<file path="src/rtl/game_timer_pkg.sv">
`default_nettype none
// ============================================================================
// Module   : game_timer_pkg
// Purpose  : Shared types and constants for the game countdown controller:
//            round state encoding, BCD digit type, M:SS.t time record and
//            the saturation ceiling used by the bonus adder.
// Revision : 1.0 - initial release
// ============================================================================
package game_timer_pkg;

  typedef enum logic [1:0] {
    ST_IDLE    = 2'd0,
    ST_RUN     = 2'd1,
    ST_PAUSE   = 2'd2,
    ST_EXPIRED = 2'd3
  } t_timer_state;

  typedef logic [3:0] t_bcd;

  typedef struct packed {
    t_bcd min;
    t_bcd sec_t;
    t_bcd sec_o;
    t_bcd tenth;
  } t_game_time;

  // Largest representable time, 9:59.9
  localparam t_game_time MAX_TIME = '{min: 4'd9, sec_t: 4'd5, sec_o: 4'd9, tenth: 4'd9};

endpackage
`default_nettype wire

</file>
<file path="src/rtl/bcd_down_digit.sv">
`default_nettype none
// ============================================================================
// Module   : bcd_down_digit
// Purpose  : One BCD digit of a down-counter. Wraps 0 -> MAX_VAL and raises
//            borrow_out combinationally when asked to step below zero, so
//            digits chain by feeding borrow_out into the next dec_in.
//            A load overrides any decrement in the same cycle.
// Revision : 1.0 - initial release
// ============================================================================
module bcd_down_digit
  import game_timer_pkg::*;
#(
  parameter t_bcd MAX_VAL = 4'd9,
  parameter t_bcd RST_VAL = 4'd0
) (
  input  logic clk,
  input  logic resetN,
  input  logic dec_in,
  input  logic load,
  input  t_bcd load_val,
  output t_bcd q,
  output logic borrow_out
);

  t_bcd q_q;
  t_bcd q_d;

  // Next digit value: load wins, otherwise step down with wrap
  always_comb begin
    q_d = q_q;
    if (load) begin
      q_d = load_val;
    end else if (dec_in) begin
      q_d = (q_q == 4'd0) ? MAX_VAL : q_q - 4'd1;
    end
  end

  // Digit register with synchronous active-low reset
  always_ff @(posedge clk) begin
    if (!resetN) begin
      q_q <= RST_VAL;
    end else begin
      q_q <= q_d;
    end
  end

  assign q          = q_q;
  assign borrow_out = dec_in && (q_q == 4'd0);

endmodule
`default_nettype wire

</file>
<file path="src/rtl/game_timer_ctrl.sv">
`default_nettype none
// ============================================================================
// Module   : game_timer_ctrl
// Purpose  : Round countdown controller. Holds remaining time as BCD M:SS.t,
//            sequences IDLE/RUN/PAUSE/EXPIRED from tick and button pulses,
//            and drives the low-time warning and a one-cycle time_up pulse.
//            Optional feature macro: GAME_TIMER_BONUS_EN (adds add_bonus port
//            and a saturating seconds adder).
// Revision : 1.0 - initial release
// ============================================================================
module game_timer_ctrl
  import game_timer_pkg::*;
#(
  parameter int START_MIN = 2,
  parameter int START_SEC = 0,
  parameter int WARN_SEC  = 10,
  parameter int BONUS_SEC = 5
) (
  input  logic       clk,
  input  logic       resetN,
  input  logic       onetens_sec,
  input  logic       start,
  input  logic       pause_toggle,
  input  logic       restart,
`ifdef GAME_TIMER_BONUS_EN
  input  logic       add_bonus,
`endif
  output logic [3:0] min_d,
  output logic [3:0] sec_t,
  output logic [3:0] sec_o,
  output logic [3:0] tenth_d,
  output logic       running,
  output logic       paused,
  output logic       expired,
  output logic       time_up,
  output logic       warning
);

  localparam t_game_time START_TIME = '{
    min:   t_bcd'(START_MIN),
    sec_t: t_bcd'(START_SEC / 10),
    sec_o: t_bcd'(START_SEC % 10),
    tenth: 4'd0
  };

  t_timer_state state_q, state_d;
  logic         time_up_q, time_up_d;

  t_game_time cur;
  t_game_time load_time;
  logic       pause_act, bonus_act, start_act, tick_act;
  logic       dec, load, is_zero, is_one;
  logic       b_tenth, b_sec_o, b_sec_t, b_min;
  logic [6:0] sec_total;

  wire active = (state_q == ST_RUN) || (state_q == ST_PAUSE);

`ifdef GAME_TIMER_BONUS_EN
  t_game_time bonus_time;
  logic [6:0] sec_sum, sec_wrap, tens7, ones7;
  logic [4:0] min_sum;
  logic       unused_bits;

  // Add BONUS_SEC to the seconds field, carry into minutes, clamp at 9:59.9
  always_comb begin
    sec_sum  = 7'(cur.sec_t) * 7'd10 + 7'(cur.sec_o) + 7'(BONUS_SEC);
    sec_wrap = sec_sum;
    min_sum  = 5'(cur.min);
    if (sec_sum >= 7'd60) begin
      sec_wrap = sec_sum - 7'd60;
      min_sum  = min_sum + 5'd1;
    end
    tens7 = sec_wrap / 7'd10;
    ones7 = sec_wrap % 7'd10;
    if (min_sum > 5'd9) begin
      bonus_time = MAX_TIME;
    end else begin
      bonus_time = '{min: min_sum[3:0], sec_t: tens7[3:0], sec_o: ones7[3:0], tenth: cur.tenth};
    end
  end

  assign unused_bits = ^{tens7[6:4], ones7[6:4]};
  assign bonus_act   = !restart && !pause_act && add_bonus && active;
  assign load_time   = restart ? START_TIME : bonus_time;
`else
  assign bonus_act   = 1'b0;
  assign load_time   = START_TIME;
`endif

  // Resolve the single event that acts this cycle, highest priority first
  always_comb begin
    pause_act = !restart && pause_toggle && active;
    start_act = !restart && start && (state_q == ST_IDLE);
    tick_act  = !restart && !pause_act && !bonus_act && onetens_sec && (state_q == ST_RUN);
    is_zero   = (cur == '0);
    is_one    = (cur.min == 4'd0) && (cur.sec_t == 4'd0) && (cur.sec_o == 4'd0) && (cur.tenth == 4'd1);
    dec       = tick_act && !is_zero;
    load      = restart || bonus_act;
  end

  // Round state and the registered expiry pulse
  always_comb begin
    state_d = state_q;
    if (restart) begin
      state_d = ST_IDLE;
    end else if (pause_act) begin
      state_d = (state_q == ST_RUN) ? ST_PAUSE : ST_RUN;
    end else if (start_act) begin
      state_d = ST_RUN;
    end else if (tick_act && (is_zero || is_one)) begin
      state_d = ST_EXPIRED;
    end
    time_up_d = (state_d == ST_EXPIRED) && (state_q != ST_EXPIRED);
  end

  // Control registers with synchronous active-low reset
  always_ff @(posedge clk) begin
    if (!resetN) begin
      state_q   <= ST_IDLE;
      time_up_q <= 1'b0;
    end else begin
      state_q   <= state_d;
      time_up_q <= time_up_d;
    end
  end

  bcd_down_digit #(.MAX_VAL(4'd9), .RST_VAL(START_TIME.tenth)) u_tenth (
    .clk(clk), .resetN(resetN), .dec_in(dec), .load(load),
    .load_val(load_time.tenth), .q(cur.tenth), .borrow_out(b_tenth));

  bcd_down_digit #(.MAX_VAL(4'd9), .RST_VAL(START_TIME.sec_o)) u_sec_o (
    .clk(clk), .resetN(resetN), .dec_in(b_tenth), .load(load),
    .load_val(load_time.sec_o), .q(cur.sec_o), .borrow_out(b_sec_o));

  bcd_down_digit #(.MAX_VAL(4'd5), .RST_VAL(START_TIME.sec_t)) u_sec_t (
    .clk(clk), .resetN(resetN), .dec_in(b_sec_o), .load(load),
    .load_val(load_time.sec_t), .q(cur.sec_t), .borrow_out(b_sec_t));

  bcd_down_digit #(.MAX_VAL(4'd9), .RST_VAL(START_TIME.min)) u_min (
    .clk(clk), .resetN(resetN), .dec_in(b_sec_t), .load(load),
    .load_val(load_time.min), .q(cur.min), .borrow_out(b_min));

  // Minutes never borrow because a decrement is suppressed at 0:00.0
  logic unused_borrow;
  assign unused_borrow = b_min;

  assign sec_total = 7'(cur.sec_t) * 7'd10 + 7'(cur.sec_o);
  assign warning   = active && (cur.min == 4'd0) && (sec_total < 7'(WARN_SEC));

  assign min_d   = cur.min;
  assign sec_t   = cur.sec_t;
  assign sec_o   = cur.sec_o;
  assign tenth_d = cur.tenth;
  assign running = (state_q == ST_RUN);
  assign paused  = (state_q == ST_PAUSE);
  assign expired = (state_q == ST_EXPIRED);
  assign time_up = time_up_q;

endmodule
`default_nettype wire

</file>
<file path="config.mk">
export PLATFORM = asap7
export DESIGN_NAME = game_timer_ctrl
export DESIGN_NICKNAME = d
export VERILOG_FILES = /design/src/rtl/game_timer_pkg.sv /design/src/rtl/bcd_down_digit.sv /design/src/rtl/game_timer_ctrl.sv
export SDC_FILE = /design/constraint.sdc
export NUM_CORES = 1
export LEC_CHECK = 0
export BUFFER_PORTS_ARGS = -buffer_cell BUFx2_ASAP7_75t_R
export CORE_ASPECT_RATIO = 0.7
export CORE_MARGIN = 2
export CORE_UTILIZATION = 56
export CORNER = BC
export CTS_CLUSTER_SIZE = 40
export DETAILED_ROUTE_END_ITERATION = 8
export HOLD_SLACK_MARGIN = 12.0
export PLACE_DENSITY = 0.81
export SLEW_MARGIN = 15
export SYNTH_ARGS = -nofsm -noshare
export SYNTH_HDL_FRONTEND = slang
export SYNTH_SLANG_ARGS = --single-unit
</file>
<file path="constraint.sdc">
# times in ps, capacitances in fF
create_clock -name clk -period 225 [get_ports clk]
set_input_delay 45 -clock clk [delete_from_list [all_inputs] [get_ports clk]]
set_output_delay 45 -clock clk [all_outputs]
set_load 2 [all_outputs]
</file>
# Word-level counts from Yosys, hierarchy flattened

Cells that the tools add are included.

Output and inout bits: 21
Register bits: 19
Logic and storage cells: 59

Multiply operators: 1
Bitwise operators: 1
Order comparisons: 1
Equal/unequal tests: 6
Reduce and logical (&&, ||, !) cells: 30
Multiplexer cells: 9
Add/sub/neg operators: 5

Operators with widths:

| cell                | count |
|---|---|
| $logic_and 1x1->1   | 18 |
| $logic_not 16->1    | 1 |
| $logic_not 4->1     | 4 |
| $mux 4              | 4 |
| $sub 4x1->4 const B | 4 |
| $mux 2              | 5 |
| $add 7x4->7         | 1 |
| $lt 7x4->1 const B  | 1 |
| $eq 2x2->1 const B  | 3 |
| $mul 4x3->6 const B | 1 |
| $eq 4x1->1 const B  | 1 |
| $logic_not 1->1     | 3 |
| $eq 2x1->1 const B  | 1 |
| $logic_not 2->1     | 1 |
| $logic_or 1x1->1    | 2 |
| $ne 2x2->1 const B  | 1 |
| $reduce_or 2->1     | 1 |
| $not 1->1           | 1 |

# Depth between registers and ports, before layout

Gate-level depths: netlist of run 1.

Depth in word-level cells: 14
Mapped depth: 6
Depth with buffers taken out: 5

# By module

From an unflattened synthesis of run 1, not the netlist that was laid out.

Cell total of the unflattened synthesis: 160
Area, all modules: 18.138 µm²

By module, submodules not included:

| module                       | cells each | instances | area an instance (µm²) |
|---|---|---|---|
| bcd_down_digit (u_sec_o ...) | 30         | 2         | 3.514 |
| game_timer_ctrl              | 39         | 1         | 3.922 |
| bcd_down_digit (u_sec_t)     | 30         | 1         | 3.616 |
| bcd_down_digit (u_min)       | 31         | 1         | 3.572 |

# Worst setup path after synthesis of run 1

OpenSTA, ideal clock, no wires.

Path type: flip-flop to output port
Start point: register u_sec_t.q_q[0] (netlist: u_sec_t.q[0])
End point: output warning
Stages on the path, launching flop included: 7
Path slack: 16.5 ps
Arrival time: 163.5 ps
Data required time: 180.0 ps
Cell sequence: DFFHQNx1 BUFx2 XNOR2x2 AO21x1 AND4x1 OR4x1 AND4x1

Longest elaborated chain between the ends: 4

RTL lines:

| item                     | RTL line               | source |
|---|---|---|
| start: declaration       | bcd_down_digit.sv:25   | `t_bcd q_q;` |
| start signal: assignment | bcd_down_digit.sv:43   | `q_q <= q_d;` |
| $mul 4x3->6              | game_timer_ctrl.sv:147 | `assign sec_total = 7'(cur.sec_t) * 7'd10 + 7'(cur.sec_o);` |
| $add 7x4->7              | game_timer_ctrl.sv:147 |  |
| $lt 7x4->1               | game_timer_ctrl.sv:148 | `assign warning = active && (cur.min == 4'd0) && (sec_total < 7'(WARN_SEC));` |
| $logic_and 1x1->1        | game_timer_ctrl.sv:148 |  |
| end: declaration         | game_timer_ctrl.sv:36  | `output logic warning` |

Every way passes these cells.

# Final worst setup path of run 1

Start point: register u_sec_t.q_q[2] (netlist: u_sec_t.q[2])
End point: output warning

The elaborated chain is that of the path after synthesis.

==> results of run 1 <==
[power by group]
part	internal [uW]	switching, uW
registers	127	1.20
logic	7.84	8.78
clock network	23.8	40.4
total	159	50.4
[worst paths after layout]
kind                                   end  slack [ps]    startpoint  depth (start not counted)
worst max-delay path               warning         -27  u_sec_t.q[2]                          6
worst min-delay path               time_up          24        resetN                          2
worst max register to register  u_min.q[2]           5  u_sec_t.q[2]                          7
worst min register to register  u_min.q[3]          39    u_min.q[3]                          1
[flip-flops by register name (all words and copies together) (netlist names)]
register / flops
u_min.q: 4
u_sec_o.q: 4
u_sec_t.q: 4
u_tenth.q: 4
state_q: 2
time_up: 1
[cell families after synthesis]
family,after synthesis
simple gates,60
buf+inv,34
compound gates,29
flops,19
xor+xnor,10
fa+ha+maj,1
[timing repair]
item	4_1_cts	5_1_grt
resized for setup	5	0
pin swaps	3	1
setup buffers	3	0
endpoints found under the setup margin	1	1
[layer usage]
layer / GRT usage [%] / vias up / part of all wire (%)
M1: - / 580 / -
M2: 11.40 / 776 / 44
M3: 8.661 / 84 / 43
M4: 2.056 / 17 / 9.5
M5: 1.459 / 0 / 3.4
M6: 0 / 0 / 0
M7: 0 / - / 0
[worst max-delay path: cells and delay by family (launching register included)]
family,cells,cell delay (ps)
xor+xnor,1,30
compound gates,1,20
buf+inv,1,13
simple gates,3,53
flops,1,55
[cell type report]
| cell class | count | area, um^2 | share of cell area [%] |
|---|---|---|---|
| Clock buffer | 4 | 0.2916 | 1.255 |
| Multi-Input combinational cell | 100 | 12.09 | 52.04 |
| Sequential cell | 19 | 5.599 | 24.11 |
| Tap cell | 34 | 0.9914 | 4.269 |
| Timing Repair Buffer | 39 | 3.164 | 13.62 |
| Inverter | 25 | 1.094 | 4.708 |
[through the flow]
step	utilization, %	instance area, um^2	hold WS [ps]	total power (uW)
5_1_grt	72.64	23.23	22.08	214.3
6_report	72.64	23.23	23.86	209.3
4_1_cts	72.64	23.23	23.65	209.1
3_3_place_gp	70.68	22.60	37.60	150.0
2_1_floorplan	-	19.58	35.42	145.8
3_5_place_dp	70.68	22.60	37.82	150.1
[synth_stat cells]
master | number | share of area, %
INVx1 | 25 | 5.6
DFFHQNx1 | 19 | 28
AND4x1 | 12 | 6.3
OA21x2 | 10 | 5.2
AND3x1 | 8 | 3.6
NOR2x1 | 8 | 3.6
AND2x2 | 7 | 3.1
AO21x1 | 6 | 2.7
AOI21x1 | 5 | 3.0
BUFx2 | 5 | 1.9
NAND2x1 | 5 | 2.2
XNOR2x2 | 5 | 4.1
AND2x4 | 4 | 3.0
AND5x2 | 4 | 6.0
OR2x2 | 4 | 1.8
XNOR2x1 | 4 | 3.6
OA211x2 | 3 | 1.8
AOI211x1 | 2 | 1.8
BUFx6f | 2 | 1.5
OR4x1 | 2 | 1.0
AND3x2 | 1 | 0.52
AND3x4 | 1 | 1.0
AND4x2 | 1 | 0.60
AND5x1 | 1 | 0.60
AO221x1 | 1 | 0.74
AOI221x1 | 1 | 1.0
BUFx3 | 1 | 0.45
BUFx4f | 1 | 0.60
MAJx2 | 1 | 0.67
NAND3x2 | 1 | 1.5
OA31x2 | 1 | 1.1
OR3x1 | 1 | 0.45
XOR2x2 | 1 | 0.82
==> out/qor.yml, run 1 <==
logic_synthesis:
  synthAdderAreaFrac_pct: 0.6701
  syn_area_um2: 19.58
  yosysWarnings: 1
  syn_area_per_cell_um2: 0.1280
  synth_comb_area_leader: "simple AND/OR/NAND/NOR gates"
  ys_ff_latch: 19
  synth_xor_area_share_pct: 8.488
  synth_nets: 159
  synth_cell_types: 33
  synth_cells: 153
  synthSimpleGateAreaFrac_pct: 35.22
  synth_compound_area_share_pct: 17.35
  yosysSeqAreaShare_pct: 28.29
critical_path:
  crit_path_max_fanout: 7
  endpoint_kind: "output pin"
  cpMostUsedCell: "AND4x1"
  cp.arrival_ps: 207
  crit_slowest_cell: "DFFHQNx2"
  cp.required_ps: 180
  crit_type: "flip-flop to output pin"
  crit_path_start_kind: "flip-flop"
  crit_path_max_incr_delay_ps: 55
  crit_chain: "XNOR2x2 -> AO21x1 -> AND4x1 -> OR4x1 -> AND4x1 -> BUFx3"
sta:
  slew_headroom_pct: 83.08
  rsz0062_at_grt: "yes"
  fin_tns_setup_ps: -26.55
  setup_violations: 1
  slew_violations: 0
  min_period_over_period_pct: 111.8
  fin_ws_ps: -26.55
  hold_viol_final: 0
  max_freq_mhz: 3975
  worst_pin_slew_ps: 54.14
  finClkSkew_ps: 2.768
  period_minus_slack_ps: 251.5
detailed_routing:
  totalWireLength_um: 379
  vias_per_cell: 6.593
  vias: 1457
  wire_per_inst_um: 1.715
  dr_wl_m3_um: 163
  m4_wirelength_um: 36
  dr.pass1.iters: 2
  wl_m2_um: 165
  drc: 0
  ant_nets: 0
  drt_iter0_drc: 35
floorplanning:
  die_h_um: 8.947
  core_um2: 31.97
  initial_core_util_pct: 61.24
  fp.dieW_um: 11.07
  ioPinCount: 27
  rows: 17
  dieArea_um2: 99.02
clocking:
  hold_buffers: 0
  htree_num_levels: 1
  clkSlewWorstSetupHoldPaths_ps: 25
  cts-root-buf: "BUFx2"
  cts_buffers: 3
  clock_latency_ps: 34
  cts_tree: "built"
  cts_buffer_depth: 2
  clock-sinks: 19
power:
  powerDensity_nw_per_um2: 9011
  p_leak_uw: 0.01692
  peakVddDrop_mv: 2.941
layout:
  drive_above_1_share_pct: 48.66
  diodes: 0
  fin_nets: 194
  area_delta_synth_final_pct: 18.61
  layout_common_cells: "BUFx2, INVx1, DFFHQNx1, AND4x1, BUFx3"
  layout_commonest_cell: "BUFx2"
  num-fill-cells: 166
  stdcell_count: 221
grt:
  track_usage_pct: 4.841
  grt_max_degree: 17
  grt_pass1_wl_um: 625
  grt_pass1_vias: 1350
  gr-total-overflow: 0
placement:
  preCtsSetupSlack_ps: 7.071
  place.gp.congestion: 0.5559
  io_buffers: 26
  dp_cells: 214
  dp.final_hpwl_um: 301.1
outcome:
  violations: "setup timing"
  run_status: "complete, but fails checks"
job:
  maxCapViolations: 0
min_path:
  hp-class: "input port to flip-flop"
(Power assumes the default switching activity.)
==> run 2: changes to the inputs <==
- BUFFER_PORTS_ARGS: -buffer_cell BUFx2_ASAP7_75t_R -> not set
- CORE_UTILIZATION: 56 -> 62
- DONT_BUFFER_PORTS: not set -> 1
- MAX_ROUTING_LAYER: not set -> M5
- PLACE_DENSITY: 0.81 -> 0.8
- SYNTH_HIERARCHICAL: not set -> 1
- SYNTH_MINIMUM_KEEP_SIZE: not set -> 0
==> run 2 against run 1 <==
Register-to-register slack got worse by 100 ps; highest routed layer unchanged; sequential share of layout area shrank 1.9 points; the flow still finishes with violations (setup timing); via count is 22% higher; routed wire length is 43% higher.
==> out/qor.yml, run 2 <==
layout:
  area_delta_synth_final_pct: 39.50
  diodes: 0  # unchanged
  final_util_pct: 91.47  # +19 points
  layout_common_cells: "BUFx3, AND2x2, INVx1, DFFHQNx1, TIELOx1"
  drive_above_1_share_pct: 52.19  # +3.5 points
  fin_nets: 235  # +21%
  layout_commonest_cell: "BUFx3"
critical_path:
  worstPathBufferInverterCount: 1  # unchanged
  cp.arrival_ps: 352  # +145 ps
  rrSetupSlack_ps: -96  # -101 ps
  crit_path_max_incr_delay_ps: 48  # -7 ps
  r2r_cells: 14  # +7
  worstReg2RegEnd: "u_min/q[3]"
  crit_slowest_cell: "DFFHQNx2"
  cpMostUsedCell: "AND4x2"
  crit_path_max_fanout: 2  # -5
  crit_type: "flip-flop to flip-flop"
  crit_chain: "INVx2 -> OR5x1 -> OR5x1 -> OA21x2 -> AND4x2 -> AND2x4 -> AND4x2 -> AND2x4 -> AND3x4 -> AND3x4 -> AND4x2 -> XNOR2x1 -> AO21x1 -> AND2x2"
  endpoint_kind: "flip-flop"
  rr_startpoint: "u_min/q[0]"
  crit_path_start_kind: "flip-flop"
  cp.required_ps: 255  # +75 ps
  critical_path.top_delay_family: "simple AND/OR/NAND/NOR gates"
min_path:
  hold_end: "u_min/q[2]"
  min_from: "resetN"
  min_path_cells: 1  # -1
  hp-class: "input port to flip-flop"
grt:
  grt_pass1_wl_um: 693  # +11%
  grt_pass1_vias: 1511  # +12%
  grt_max_degree: 24  # +7
  track_usage_pct: 8.045  # +3.2 points
  gr-total-overflow: 0  # unchanged
detailed_routing:
  wire_per_inst_um: 2.085  # +22%
  ant_nets: 0  # unchanged
  m4_wirelength_um: 60  # +67%
  vias_per_cell: 6.850  # +3.9%
  wl_m2_um: 165  # unchanged
  dr.pass1.iters: 4  # +2
  drc: 0  # unchanged
  dr_wl_m3_um: 290  # +78%
  totalWireLength_um: 542  # +43%
  vias: 1781  # +22%
  drt_iter0_drc: 34  # -2.9%
power:
  p_total_uw: 317.5  # +52%
  p_leak_uw: 0.01896  # +12%
  powerDensity_nw_per_um2: 12610  # +40%
  peakVddDrop_mv: 3.552  # +21%
floorplanning:
  rows: 16  # -1
  initial_core_util_pct: 65.57  # +4.3 points
  dieArea_um2: 88.96  # -10%
  ioPinCount: 27  # unchanged
  fp.dieW_um: 10.45  # -5.6%
  die_h_um: 8.514  # -4.8%
  core_um2: 27.53  # -14%
sta:
  hold_viol_final: 0  # unchanged
  fin_tns_setup_ps: -831.0  # -804.5 ps
  max_freq_mhz: 3111  # -22%
  min_period_over_period_pct: 142.9  # +31 points
  finClkSkew_ps: 2.947  # +0.1790 ps
  rsz0062_at_grt: "yes"
  worst_pin_slew_ps: 35.01  # -19.13 ps
  setup_violations: 16  # +15
  period_minus_slack_ps: 321.5  # +69.94 ps
  fin_ws_ps: -96.49  # -69.94 ps
  slew_headroom_pct: 89.06  # +6.0 points
  slew_violations: 0  # unchanged
clocking:
  clock_latency_ps: 35  # about the same
  cts_tree: "built"
  hold_buffers: 1  # +1
  clkSlewWorstSetupHoldPaths_ps: 25  # about the same
  clock-sinks: 19  # unchanged
  cts_buffer_depth: 2  # unchanged
  cts-root-buf: "BUFx2"
  cts_buffers: 3  # unchanged
  htree_num_levels: 1  # unchanged
logic_synthesis:
  yosysWarnings: 36  # +35
  syn_area_um2: 18.05  # -7.8%
  syn_area_per_cell_um2: 0.1135  # -11%
  synth_cells: 159  # +3.9%
placement:
  dp.final_hpwl_um: 323  # +7.3%
  io_buffers: 0  # -100%
  place.gp.congestion: 0.5621  # +1.1%
outcome:
  run_status: "complete, but fails checks"
  violations: "setup timing"
job:
  maxCapViolations: 0  # unchanged
==> run 2: worst max-delay path by stage <==
stage	slack, ps	end	from	depth (start not counted)
6_report	-96	u_min/q[3]	u_min/q[0]	14
5_1_grt	-99	u_min/q[3]	u_min/q[0]	14
3_3_place_gp	-98	u_min/q[2]	u_min/q[0]	14
3_5_place_dp	-99	u_min/q[2]	u_min/q[0]	14
2_1_floorplan	-119	u_min/q[2]	u_sec_t/q[1]	14
4_1_cts	-87	u_min/q[2]	u_sec_t/q[1]	14
==> run 2: layout make-up <==
cell class,instances,area (um^2)
well taps,32,0.9331
flip-flops and latches,19,5.584
repair buffers,52,4.768
fillers,89,2.347
clock buffers,4,0.4520
multi-input cells,108,11.34
inverters,29,1.400
tie cells,16,0.6998
==> run 2: what timing repair did <==
item / 4_1_cts / 5_1_grt
endpoints found under the hold margin: 8 / 9
pin swaps: 18 / 10
setup endpoints to repair: 12 / 13
resized for setup: 3 / 6
setup buffers: 5 / 6
==> run 2: stage by stage <==
stage | setup WS [ps] | cell area [um^2] | cells | hold slack (ps)
after detailed placement | -99.25 | 23.66 | 247 | 47.31
after floorplan | -119.1 | 19.11 | 173 | 44.46
after global routing | -99.30 | 25.18 | 260 | 5.676
after global placement | -97.59 | 23.66 | 247 | 46.83
final | -96.49 | 25.18 | 260 | 6.713
after CTS | -86.85 | 24.65 | 256 | 7.237
==> run 2: routing by layer <==
| metal | part of all wire (%) | global-route usage, % | vias to the layer above |
|---|---|---|---|
| M1 | - | - | 657 |
| M2 | 30 | 11.31 | 908 |
| M3 | 54 | 13.86 | 173 |
| M4 | 11 | 2.520 | 43 |
| M5 | 4.8 | 2.199 | 0 |
| M6 | 0 | - | 0 |
| M7 | 0 | - | - |
==> run 2: power by group <==
part	internal [uW]	switching [uW]	leakage [uW]	total (uW)
clock network	48.2	42.4	0.000359	90.6
logic	47.4	39.4	0.0154	86.8
registers	134	5.85	0.00318	140
==> run 3: changes to the inputs <==
- CORE_ASPECT_RATIO: 0.7 -> not set
- GPL_ROUTABILITY_DRIVEN: not set -> 1
==> run 3 against run 2 <==
The run still ends with setup timing unresolved; utilization grew 5.3 points; global-route usage increased by 2.4 points; highest routed layer unchanged; sequential cell count stayed put; critical path type unchanged; total power up 2.6%; largest power group unchanged.
==> out/qor.yml, run 3 (same netlist as run 2, synthesis figures left out) <==
clocking:
  clkSlewWorstSetupHoldPaths_ps: 28  # +3 ps
  htree_num_levels: 1  # unchanged
  clock_latency_ps: 36  # about the same
  cts_tree: "built"
  cts_buffer_depth: 2  # unchanged
  cts_buffers: 3  # unchanged
  cts-root-buf: "BUFx2"
  clock-sinks: 19  # unchanged
placement:
  place.gp.congestion: 0.5633  # +0.21%
  io_buffers: 0  # unchanged
  dp.final_hpwl_um: 356.6  # +10%
min_path:
  min_path_cells: 1  # unchanged
  hp-class: "input port to flip-flop"
  min_from: "resetN"
  hold_end: "u_sec_o/q[1]"
floorplanning:
  initial_core_util_pct: 66.49  # +0.92 points
  core_um2: 27.15  # -1.4%
  die_h_um: 9.395  # +10%
  dieArea_um2: 88.27  # -0.78%
  fp.dieW_um: 9.395  # -10%
  ioPinCount: 27  # unchanged
  rows: 19  # +3
sta:
  hold_viol_final: 0  # unchanged
  worst_pin_slew_ps: 30.13  # -4.878 ps
  max_freq_mhz: 3108  # about the same
  period_minus_slack_ps: 321.7  # +0.2462 ps
  slew_headroom_pct: 90.58  # +1.5 points
  setup_violations: 14  # -2
  fin_ws_ps: -96.73  # -0.2462 ps
  finClkSkew_ps: 3.638  # +0.6911 ps
  fin_tns_setup_ps: -813.4  # +17.59 ps
  min_period_over_period_pct: 143.0  # about the same
  slew_violations: 0  # unchanged
  rsz0062_at_grt: "yes"
detailed_routing:
  drc: 0  # unchanged
  dr.pass1.iters: 4  # unchanged
  vias_per_cell: 7.070  # +3.2%
  wire_per_inst_um: 2.392  # +15%
  drt_iter0_drc: 30  # -12%
  ant_nets: 0  # unchanged
  totalWireLength_um: 653  # +20%
  vias: 1930  # +8.4%
layout:
  area_delta_synth_final_pct: 45.56
  layout_commonest_cell: "BUFx3"
  drive_above_1_share_pct: 54.47  # +2.3 points
  fin_nets: 242  # +3.0%
  final_util_pct: 96.78  # +5.3 points
  diodes: 0  # unchanged
  layout_common_cells: "BUFx3, INVx1, AND2x2, DFFHQNx1, TIELOx1"
critical_path:
  cp.required_ps: 253  # -2 ps
  crit_path_start_kind: "flip-flop"
  rr_startpoint: "u_min/q[0]"
  rrSetupSlack_ps: -97  # about the same
  cp.arrival_ps: 350  # -2 ps
  worstReg2RegEnd: "u_min/q[3]"
  r2r_cells: 14  # unchanged
  crit_slowest_cell: "DFFHQNx2"
  crit_type: "flip-flop to flip-flop"
  crit_chain: "INVx2 -> OR5x1 -> OR5x1 -> OA21x2 -> AND4x2 -> AND2x4 -> AND4x2 -> AND2x4 -> AND3x4 -> AND3x4 -> AND4x2 -> XNOR2x1 -> AO21x1 -> AND2x2"
  crit_path_max_fanout: 2  # unchanged
  endpoint_kind: "flip-flop"
  crit_path_max_incr_delay_ps: 49  # about the same
  cpMostUsedCell: "AND4x2"
outcome:
  run_status: "complete, but fails checks"
  violations: "setup timing"
grt:
  grt_pass1_vias: 1762  # +17%
  grt_pass1_wl_um: 903  # +30%
  track_usage_pct: 10.40  # +2.4 points
  gr-total-overflow: 0  # unchanged
  grt_max_degree: 24  # unchanged
power:
  powerDensity_nw_per_um2: 12400  # -1.7%
  peakVddDrop_mv: 6.157  # +73%
  p_leak_uw: 0.02008  # +5.9%
job:
  maxCapViolations: 0  # unchanged
==> run 3: cell count changes in the layout (fill, tap and decap cells not counted), sizes merged <==
cell | before | now
BUF | 56 | 63
==> run 3: critical path: cells and delay by family, from the launching register on <==
kind / cells / cell delay (ps)
AND/OR/NAND/NOR: 10 / 203
flip-flops: 1 / 49
AO/OA/AOI/OAI: 2 / 33
buffers and inverters: 1 / 8
XOR/XNOR: 1 / 17
==> run 3: repair_timing <==
item / CTS / global route
pin swaps: 19 / 12
hold endpoints to repair: 9 / 9
gates resized for setup: 10 / 6
endpoints found under the setup margin: 12 / 16
setup buffers: 12 / 11
==> run 3: through the flow <==
stage	hold WS (ps)	cells	area [um^2]	worst slack, ps	power (uW)
after floorplan	44.46	173	19.11	-119.1	198.5
after global placement	47.31	253	23.84	-92.48	223.9
after detailed placement	47.95	253	23.84	-94.94	225.8
after CTS	8.039	268	25.78	-84.35	315.5
after global routing	7.537	273	26.27	-102.0	330.6
final	9.535	273	26.27	-96.73	325.7
==> run 3: worst max path at each step <==
stage / startpoint / to / slack (ps)
floorplan: u_sec_t/q[1] / u_min/q[2] / -119
CTS: u_sec_t/q[1] / u_min/q[2] / -84
finish: u_min/q[0] / u_min/q[3] / -97
global placement: restart / u_min/q[2] / -92
global route: u_min/q[0] / u_min/q[3] / -102
detailed placement: u_min/q[0] / u_min/q[2] / -95
==> run 3: where the power goes <==
group / internal [uW] / switching [uW] / leakage [uW] / total, uW
clock: 48.2 / 44.8 / 0.000359 / 93.0
combinational: 49.9 / 42.9 / 0.0165 / 92.8
sequential: 134 / 5.60 / 0.00318 / 140
==> run 3: final cells by class <==
class                      instances  area, um^2
tie                               16      0.6998
inverter                          29       1.400
timing repair buffer              59       5.453
fill                              43      0.8748
sequential                        19       5.584
multi-input combinational        108       11.58
tap                               38       1.108
clock buffer                       4      0.4520
==> run 3: routing by layer <==
layer  track usage [%]  vias up  routed length [um]
M3               17.39      228                 333
M1                   -      671                   -
M4               3.581       36                 101
M6                   -        0                   0
M2               15.05      995                 193
M5               2.557        0                  25
M7                   -        -                   0
